File: src/rtl/llc_wb_addr_gen.sv
// LLC writeback address generator: queues dirty (M) victims as line addresses for the bus.
// Define LLC_WB_STATS_EN to enable the saturating wb_count / clean_count statistics.
module llc_wb_addr_gen #(
    parameter int ADDR_W   = 32,
    parameter int OFFSET_W = 6,
    parameter int INDEX_W  = 14,
    parameter int DEPTH    = 4,
    localparam int TAG_W   = ADDR_W - OFFSET_W - INDEX_W
) (
    input  logic               clk,
    input  logic               rst,
    input  logic               evict_valid,
    output logic               evict_ready,
    input  logic [TAG_W-1:0]   evict_tag,
    input  logic [INDEX_W-1:0] evict_index,
    input  logic [1:0]         evict_mesi,
    output logic               wb_valid,
    input  logic               wb_ready,
    output logic [ADDR_W-1:0]  wb_addr,
    output logic [15:0]        wb_count,
    output logic [15:0]        clean_count
);

    // Handshakes: a transfer happens on a rising edge where valid and ready are
    // both 1; valid never depends on ready, and ready never depends on valid.

    localparam int PTR_W  = $clog2(DEPTH);
    localparam int OCC_W  = PTR_W + 1;
    localparam int LINE_W = TAG_W + INDEX_W;
    localparam logic [1:0] MESI_M = 2'd3;

    logic [LINE_W-1:0] mem [DEPTH];
    logic [PTR_W-1:0]  wr_ptr;
    logic [PTR_W-1:0]  rd_ptr;
    logic [OCC_W-1:0]  occ;

    logic full;
    logic empty;
    logic accept;
    logic push;
    logic drop;
    logic pop;

    assign full   = (occ == OCC_W'(DEPTH));
    assign empty  = (occ == '0);
    assign accept = evict_valid && evict_ready;
    assign push   = accept && (evict_mesi == MESI_M);
    assign drop   = accept && (evict_mesi != MESI_M);
    assign pop    = wb_valid && wb_ready && !rst;

    assign evict_ready = !rst && !full;
    assign wb_valid    = !empty;
    // Gating on empty keeps the address at 0 after reset and hides stale slots.
    assign wb_addr     = empty ? '0 : {mem[rd_ptr], {OFFSET_W{1'b0}}};

    always_ff @(posedge clk) begin
        if (push) begin
            mem[wr_ptr] <= {evict_tag, evict_index};
        end
    end

    // DEPTH is a power of two, so pointer increments wrap modulo DEPTH.
    always_ff @(posedge clk) begin
        if (rst) begin
            wr_ptr <= '0;
            rd_ptr <= '0;
            occ    <= '0;
        end else begin
            if (push) begin
                wr_ptr <= wr_ptr + 1'b1;
            end
            if (pop) begin
                rd_ptr <= rd_ptr + 1'b1;
            end
            unique case ({push, pop})
                2'b10:   occ <= occ + 1'b1;
                2'b01:   occ <= occ - 1'b1;
                default: occ <= occ;
            endcase
        end
    end

`ifdef LLC_WB_STATS_EN
    always_ff @(posedge clk) begin
        if (rst) begin
            wb_count    <= '0;
            clean_count <= '0;
        end else begin
            if (pop && (wb_count != 16'hFFFF)) begin
                wb_count <= wb_count + 16'd1;
            end
            if (drop && (clean_count != 16'hFFFF)) begin
                clean_count <= clean_count + 16'd1;
            end
        end
    end
`else
    logic unused_drop;
    assign unused_drop = drop;
    assign wb_count    = '0;
    assign clean_count = '0;
`endif

endmodule

File: config.mk
export PLATFORM = asap7
export DESIGN_NAME = llc_wb_addr_gen
export DESIGN_NICKNAME = d
export VERILOG_FILES = /design/src/rtl/llc_wb_addr_gen.sv
export SDC_FILE = /design/constraint.sdc
export NUM_CORES = 1
export LEC_CHECK = 0
export BUFFER_PORTS_ARGS = -buffer_cell BUFx2_ASAP7_75t_R
export CAP_MARGIN = 20
export CORE_MARGIN = 1.5
export CORE_UTILIZATION = 55
export CORNER = WC
export DETAILED_ROUTE_END_ITERATION = 12
export HOLD_SLACK_MARGIN = 10.0
export PLACE_DENSITY = 0.84
export SLEW_MARGIN = 5
export SYNTH_ARGS = -nofsm -noshare
export SYNTH_HDL_FRONTEND = slang
export SYNTH_SLANG_ARGS = --single-unit
File: constraint.sdc
# times in ps, capacitances in fF
create_clock -name clk -period 440 [get_ports clk]
set_input_delay 44 -clock clk [delete_from_list [all_inputs] [get_ports clk]]
set_output_delay 44 -clock clk [all_outputs]
set_load 5 [all_outputs]
* Yosys cells after proc, flatten, opt, wreduce, memory -nomap -nowiden
Memory sizes are Yosys's and may differ from the RTL's. A register that Yosys moved wholly into a read port is not among the register bits. Cells that the tools add are included.
Storage, ports and cells: output and inout port bits 66, bits in writable memories 104, word-level logic and storage cells 28, memories kept 1, flip-flop bits (word level) 7, input bits 32
Operators by class: muxes and demuxes 6, equality and inequality tests 4, reduce and logical (&&, ||, !) cells 10, add/sub/neg operators 4
Memory list:
- mem | depth 4, bits a word 26, rd ports 1, clocked after memory_dff 1, write ports 1, RTL line 32 | logic [LINE_W-1:0] mem [DEPTH];
Operator list (number):
- $mux 32 | 1
- $pmux 3 s2 | 1
- $logic_and 1x1->1 | 5
- $add 2x1->2 const B | 2
- $eq 2x2->1 const B | 2
- $mux 2 | 2
- $add 3x1->3 const B | 1
- $eq 3x3->1 const B | 1
- $logic_not 1->1 | 3
- $logic_not 3->1 | 1
- $sub 3x1->3 const B | 1
- $eq 2x1->1 const B | 1
- $mux 1 | 2
- $reduce_bool 2->1 | 1

* Depth between registers and ports, before layout
Gate-level depths: netlist of the first run.
depth in word-level cells 7, mapped depth 7, depth with buffers taken out 4

* Worst setup path after synthesis of the first run
OpenSTA, ideal clock, no wires.
kind reg2out, start register with a tool-made name, end output port wb_addr[13], required time 396.0 ps, data arrival time 340.4 ps, path buffers 3, cell stages (with the launch flop) 7, path slack 55.6 ps, cell sequence DFFHQNx1 > BUFx2 > BUFx2 > BUFx2 > NAND2x1 > OA211x2 > OA21x2
RTL lines:
- end, declared | RTL line 19 | output logic [ADDR_W-1:0] wb_addr,

==> qor.yml, run 1 <==
outcome: "finished with violations"
violations: "setup timing"
synth-compound-area-share: 0.347
core-area_um2: 144
actual_slew_at_the_worst_max_slew_pin_ps: 175
synthAdderAreaFrac: 0
cts_root_buffer: "BUFx4"
dp_hpwl_mm: 1.07
cts_inserted_buffers: 17
power_leakage_nw: 1360
detailedRoute.firstIterationViolations: 99
worstSetupEndpointType: "primary output"
synthDominantCellAreaShare: 0.408
pre_cts_ws_ps: 39.7
routed_wl_mm: 1.73
endpoint_of_the_worst_hold_path: "mem[1][8]$_DFFE_PP_"
port_buffers: 59
detailroute.via_count: 6025
clock_transition_at_the_register_clock_pins_on_the_worst_setup_and_hold_paths_after_cts_ps: 20
max_cap_viol_count: 0
insertedDiodeCount: 0
synth_xor_xnor_area_share: 0.00595
post-route-drc-count: 0
cts-htree-levels: 4
syn_std_cell_area_um2: 80.9
crit-reg2reg-launch: "occ[2]$_SDFFE_PP0P_"
synth_area_leaders: "DFFHQNx1 (41%), AO21x1 (12%), AOI21x1 (11%)"
cell_taking_the_most_area_after_synthesis: "DFFHQNx1"
min_from: "evict_index[8]"
hold_class: "in2reg"
yosysWarnings: 1
rsz0062_at_grt: "yes"
post_route_cells_drive_above_1_share: 0.368
pin_count_of_the_biggest_net_entering_global_routing: 33
grt_first_pass_wirelength_mm: 2.74
routedWlPerCell_um: 2.02
area_share_of_and_or_nand_nor_cells_after_synthesis: 0.116
grt_use_total: 0.0930
dr_wl_m4_um: 222
largest_family_of_logic_cells_by_synthesized_area: "compound AO/OA/AOI/OAI gates"
worstHoldPathCells: 4
critical_path.cell_chain: "BUFx12f > BUFx16f > NAND2x1 > OA211x2 > OA21x2 > BUFx6f"
place.gp.congestion: 0.522
regToRegSetupSlack_ps: 23
synth.yosys.seq_area_share: 0.408
finalMaxSlewViolations: 0
critPathTopFamily: "flip-flops"
rows: 44
clkSinkCount: 113
timing.critical_path.slowest_cell_delay_ps: 111
synth_cell_type_count: 25
clock.fmax_mhz: 2050
route.antenna.remaining_nets: 0
n_fill_cell: 646
final_min_period_over_clock_period: 1.11
vdd_ir_drop_max_mv: 2.69
detail_route.vias_per_cell: 7.05
timing.final.ws_setup_ps: -47.3
firstDrtPassIters: 4
ys_ff_latch: 113
path_max_fanout: 18
pin_count: 98
final_net_count: 786
ctsLongestPathBuffers: 2
die_height_um: 15.1
cts_tree: "done"
critPathKind: "reg2out"
timing.critical_path.required_ps: 396
initial_utilization: 0.563
worstRegToRegCells: 4
crit_buf_inv: 3
worstSkewPairLatency_ps: 122
slew-limit-headroom: 0.452
hold_violations: 0
final.min_clock_period_ps: 487
slowest_stage: "DFFHQNx3"
grt.overflow.total: 0
final_skew_ps: 8.74
setup_viol: 26
syn_avg_cell_area_um2: 0.127
wl_m2_um: 580
synthesis.instances: 639
fin_setup_tns_ps: -1119
vias_in_the_first_global_route: 5707
routed-wl-m3_um: 874
worstSetupStartpointType: "flop"
pwr_density_cell_nw_per_um2: 7210
timing.critical_path.depth: 6
design_power_total_w: 0.000704
arrival_time_worst_endpoint_ps: 443
regToRegEndpoint: "mem[2][15]$_DFFE_PP_"
dieWidth_um: 15.1
area.growth.synth_to_final_pct: 20.8
design.die.area_um2: 229
[cells in the final DEF, fill, tap and decap left out]
master	n
INVx2	1
DFFHQNx3	1
AND3x1	29
AOI21x1	79
NOR3x1	2
BUFx12f	4
AND2x2	9
BUFx6f	30
NAND2x1	54
OA21x2	30
NAND3x2	1
XOR2x2	1
INVx3	1
DFFHQNx1	112
BUFx10	21
AND2x4	1
INVx1	58
BUFx16f	2
OR3x1	1
BUFx2	107
AND4x1	1
NAND2x2	2
TIELOx1	38
AO21x1	108
XNOR2x2	2
BUFx4	1
OA211x2	54
BUFx3	5
BUFx4f	6
BUFx5	3
NOR2x1	3
[kinds of logic after synthesis]
kind of cell / after synthesis
DFF: 113
other: 1
buffers and inverters: 148
and+or+nand+nor: 103
AOI/OAI and AO/OA: 271
xor gates and xnor gates: 3
[report_power, final]
| part | switching (W) | internal, W |
|---|---|---|
| Combinational | 0.0000512 | 0.0000662 |
| Clock | 0.0000933 | 0.000188 |
| Sequential | 0.0000216 | 0.000282 |
[sequential cells by signal, indices dropped and copies added, names as in the netlist, named ones only]
signal  count
occ         3
wr_ptr      2
rd_ptr      2
mem       104
[per-stage QoR]
stage | cells | utilization | instance area (um^2) | hold WS, ps
final | 855 | 0.680 | 97.7 | 15.6
after global routing | 855 | 0.680 | 97.7 | 10.3
after CTS | 851 | 0.675 | 97.1 | 11.0
after detailed placement | 756 | 0.584 | 84.0 | 76.8
after global placement | 756 | 0.584 | 84.0 | 75.9
after floorplan | 676 | - | 82.5 | 35.3
[cell type report]
cell class / count / area, um^2 / area share
Multi-Input combinational cell: 377 / 38.1 / 0.390
Inverter: 60 / 2.67 / 0.0273
Tie cell: 38 / 1.66 / 0.0170
Sequential cell: 113 / 33.0 / 0.338
Tap cell: 88 / 2.57 / 0.0263
Timing Repair Buffer: 147 / 14.4 / 0.147
Clock buffer: 32 / 5.38 / 0.0551
[layer usage]
metal  vias to the layer above  GRT usage  part of all wire
M5                           0     0.0279             0.031
M6                           0          0                 0
M1                        2330          -                 -
M3                         420      0.192              0.50
M4                          76     0.0340              0.13
M7                           -          0                 0
M2                        3199      0.196              0.34
[worst register-to-register path: stages (launching register included)]
cell	delay, ps
DFFHQNx1	110
OA211x2	99
BUFx5	94
AND3x1	63
AO21x1	26
[timing repair]
item	4_1_cts	5_1_grt
hold buffers	59	3
pin swaps	3	0
setup buffers	1	0
gates cloned	3	1
gates resized for setup	101	7
endpoints found under the setup margin	27	27
endpoints found under the hold margin	113	4
[worst max-delay path by stage]
stage                     slack, ps     endpoint  start
after detailed placement         40   wb_addr[8]   flop
after CTS                       -49   wb_addr[6]   flop
after global routing            -60   wb_addr[6]   flop
after floorplan                  56  wb_addr[13]   flop
after global placement           45   wb_addr[6]   flop
final                           -47   wb_addr[6]   flop
[synthesized netlist by cell type]
| master | number |
|---|---|
| BUFx3 | 6 |
| NOR2x1 | 3 |
| XOR2x2 | 1 |
| OR3x1 | 1 |
| INVx1 | 59 |
| XNOR2x2 | 2 |
| AND2x4 | 1 |
| BUFx12f | 1 |
| DFFHQNx1 | 113 |
| AND4x1 | 1 |
| OA21x2 | 30 |
| AND3x1 | 29 |
| NAND3x1 | 1 |
| AOI21x1 | 79 |
| NAND2x2 | 1 |
| INVx3 | 1 |
| OA211x2 | 54 |
| BUFx6f | 6 |
| NOR3x1 | 2 |
| AO21x1 | 108 |
| AND2x2 | 9 |
| BUFx2 | 70 |
| TIELOx1 | 1 |
| NAND2x1 | 55 |
| BUFx4f | 5 |
Power figures use the tool's default switching activity.
==> run 2, diff against run 1 <==
--- a/config.mk
+++ b/config.mk
@@ -13,6 +13,7 @@
 export DETAILED_ROUTE_END_ITERATION = 12
 export HOLD_SLACK_MARGIN = 10.0
+export MAX_ROUTING_LAYER = M5
 export PLACE_DENSITY = 0.84
-export SLEW_MARGIN = 5
+export SLEW_MARGIN = 20
 export SYNTH_ARGS = -nofsm -noshare
 export SYNTH_HDL_FRONTEND = slang
==> constraint.sdc (replaced) <==
# times in ps, capacitances in fF
create_clock -name clk -period 440 [get_ports clk]
set_input_delay 132 -clock clk [delete_from_list [all_inputs] [get_ports clk]]
set_output_delay 132 -clock clk [all_outputs]
set_load 5 [all_outputs]
==> run 2 against run 1 <==
Effect of this change:
- the flow still finishes with violations (setup timing)
- clock power about the same
- flip-flop and latch count unchanged
- count of clock-buffer cells in the layout decreased by 1
- via count decreased by 1.5%
- combinational power about the same
- total power decreased by 0.14%
- fmax decreased by 17%
- routed wire length increased by 4.3%
- hold slack improved by 35 ps
- setup slack got worse by 100 ps
==> qor.yml, run 2 (synthesis gave the netlist of run 1 again) <==
outcome: "finished with violations"  # unchanged
violations: "setup timing"  # unchanged
dr_wl_m4_um: 221  # was 222 um
post_route_cells_drive_above_1_share: 0.345  # was 0.368
firstDrtPassIters: 4  # unchanged
final_skew_ps: 6.28  # was 8.74 ps
pre_cts_ws_ps: -22.8  # was 39.7 ps
wl_m2_um: 625  # was 580 um
layout_commonest_cell: "DFFHQNx1"  # unchanged
regToRegSetupSlack_ps: 45  # was 23 ps
worstSetupEndpointType: "primary output"  # unchanged
cts_inserted_buffers: 17  # unchanged
final_min_period_over_clock_period: 1.33  # was 1.11
detailroute.via_count: 5935  # was 6025
grt.m2_usage: 0.198  # was 0.196
vias_in_the_first_global_route: 5616  # was 5707
timing.final.ws_setup_ps: -147  # was -47.3 ps
ctsLongestPathBuffers: 2  # unchanged
core-area_um2: 144  # unchanged
multiInputGateArea_um2: 38.2  # was 38.1 um^2
power_leakage_nw: 1450  # was 1360 nW
largest_registers: "mem x104, occ x3"  # unchanged
clock_transition_at_the_register_clock_pins_on_the_worst_setup_and_hold_paths_after_cts_ps: 20  # about the same
port_buffers: 59  # unchanged
min_from: "evict_index[0]"  # was evict_index[8]
largest_reg_flops: 104  # unchanged
initial_utilization: 0.563  # unchanged
hold_class: "in2reg"  # unchanged
die_height_um: 15.1  # unchanged
worstSkewPairLatency_ps: 121  # was 122 ps
insertedDiodeCount: 0  # unchanged
rows: 44  # unchanged
post-route-drc-count: 0  # unchanged
clock.fmax_mhz: 1700  # was 2050 MHz
pwr_density_cell_nw_per_um2: 7190  # was 7210 nW/um^2
hold_violations: 0  # unchanged
grt.overflow.total: 0  # unchanged
arrival_time_worst_endpoint_ps: 455  # was 443 ps
worstSetupStartpointType: "flop"  # unchanged
finalMaxSlewViolations: 0  # unchanged
cts.hold.buffers_added: 0  # was 59
place.gp.congestion: 0.565  # was 0.522
timing.critical_path.required_ps: 308  # was 396 ps
endpoint_of_the_worst_hold_path: "mem[0][0]$_DFFE_PP_"  # was mem[1][8]$_DFFE_PP_
dieWidth_um: 15.1  # unchanged
detailedRoute.firstIterationViolations: 146  # was 99
design_power_total_w: 0.000703  # was 0.000704 W
cts_tree: "done"  # unchanged
cts-htree-levels: 4  # unchanged
final.min_clock_period_ps: 587  # was 487 ps
max_cap_viol_count: 0  # unchanged
clkSinkCount: 113  # unchanged
pin_count_of_the_biggest_net_entering_global_routing: 42  # was 33
routed_wl_mm: 1.81  # was 1.73 mm
postPlaceCellArea_um2: 85.9  # was 84.0 um^2
grt_first_pass_wirelength_mm: 2.76  # was 2.74 mm
routedWlPerCell_um: 2.19  # was 2.02 um
path_max_fanout: 8  # was 18
dp_hpwl_mm: 1.18  # was 1.07 mm
layout.area.seq_um2: 33.0  # unchanged
top_usage_layer: "M2"  # unchanged
pin_count: 98  # unchanged
area.growth.synth_to_final_pct: 20.9  # was 20.8%
slew-limit-headroom: 0.474  # was 0.452
regToRegEndpoint: "mem[2][16]$_DFFE_PP_"  # was mem[2][15]$_DFFE_PP_
timing.hold.ws_ps: 50.1  # was 15.6 ps
crit-reg2reg-launch: "occ[1]$_SDFFE_PP0P_"  # was occ[2]$_SDFFE_PP0P_
global_route.usage.m4: 0.0354  # was 0.0340
vdd_ir_drop_max_mv: 2.71  # was 2.69 mV
rsz0062_at_grt: "yes"  # unchanged
worstRegToRegCells: 7  # was 4
actual_slew_at_the_worst_max_slew_pin_ps: 168  # was 175 ps
worstHoldPathCells: 2  # was 4
postLayoutCellArea_um2: 97.8  # was 97.7 um^2
detail_route.vias_per_cell: 7.20  # was 7.05
grt_use_total: 0.122  # was 0.0930
cts_root_buffer: "BUFx4"  # unchanged
design.die.area_um2: 229  # unchanged
register_with_the_most_flip_flops: "mem"  # unchanged
n_fill_cell: 664  # was 646
routed-wl-m3_um: 895  # was 874 um
final_net_count: 756  # was 786
route.antenna.remaining_nets: 0  # unchanged
critPathKind: "reg2out"  # unchanged
layout.cells.most_common_list: "DFFHQNx1 (112), AO21x1 (108), AOI21x1 (79)"  # was DFFHQNx1 (112), AO21x1 (108), BUFx2 (107)
setup_viol: 28  # was 26
grt_use_m3: 0.193  # was 0.192
run 2: cell count changes in the layout (fill, tap and decap cells not counted), sizes merged:
cell,before,now
BUF,179,148
run 2: layer usage:
layer / vias to the layer above / share of wire
M1: 2270 / -
M2: 3128 / 0.35
M3: 454 / 0.50
M4: 83 / 0.12
M5: 0 / 0.035
M6: 0 / 0
M7: - / 0
run 2: critical path: stages (launching register included):
cell and delay, ps:
DFFHQNx3 125, BUFx6f 48, BUFx6f 35, OA211x2 50, OA21x2 40, BUFx6f 30
run 2: power by group:
group	total [W]	switching, W	internal, W
logic	0.000115	0.0000509	0.0000633
registers	0.000305	0.0000227	0.000282
clock network	0.000283	0.0000945	0.000188
run 2: worst max path at each step:
stage                                   start     endpoint  slack, ps  depth (start not counted)
after floorplan           occ[0]$_SDFFE_PP0P_  wb_addr[22]        0.8                          4
after global placement                   flop  wb_addr[25]        -18                          4
after detailed placement                 flop  wb_addr[26]        -23                          5
after CTS                                flop  wb_addr[26]       -143                          6
after global routing                     flop  wb_addr[15]       -158                          5
final                                    flop  wb_addr[15]       -147                          5
run 2: cell type report:
type	instances	area share
Multi-Input combinational cell	377	0.391
Sequential cell	113	0.337
Timing Repair Buffer	117	0.147
Clock buffer	31	0.0547
Inverter	60	0.0271
Tap cell	88	0.0262
Tie cell	38	0.0170
run 2: repair_timing:
item                       CTS  global route
setup endpoints to repair   28            28
setup buffers                3             8
cloned                       5             6
pin swaps                   15            17
resized for setup          124            25
run 2: metrics by stage:
step	TNS (ps)	instances	utilization
6_report	-3790	824	0.680
5_1_grt	-4115	824	0.680
4_1_cts	-3713	814	0.669
3_5_place_dp	-420	775	0.598
3_3_place_gp	-346	775	0.598
2_1_floorplan	0	676	-
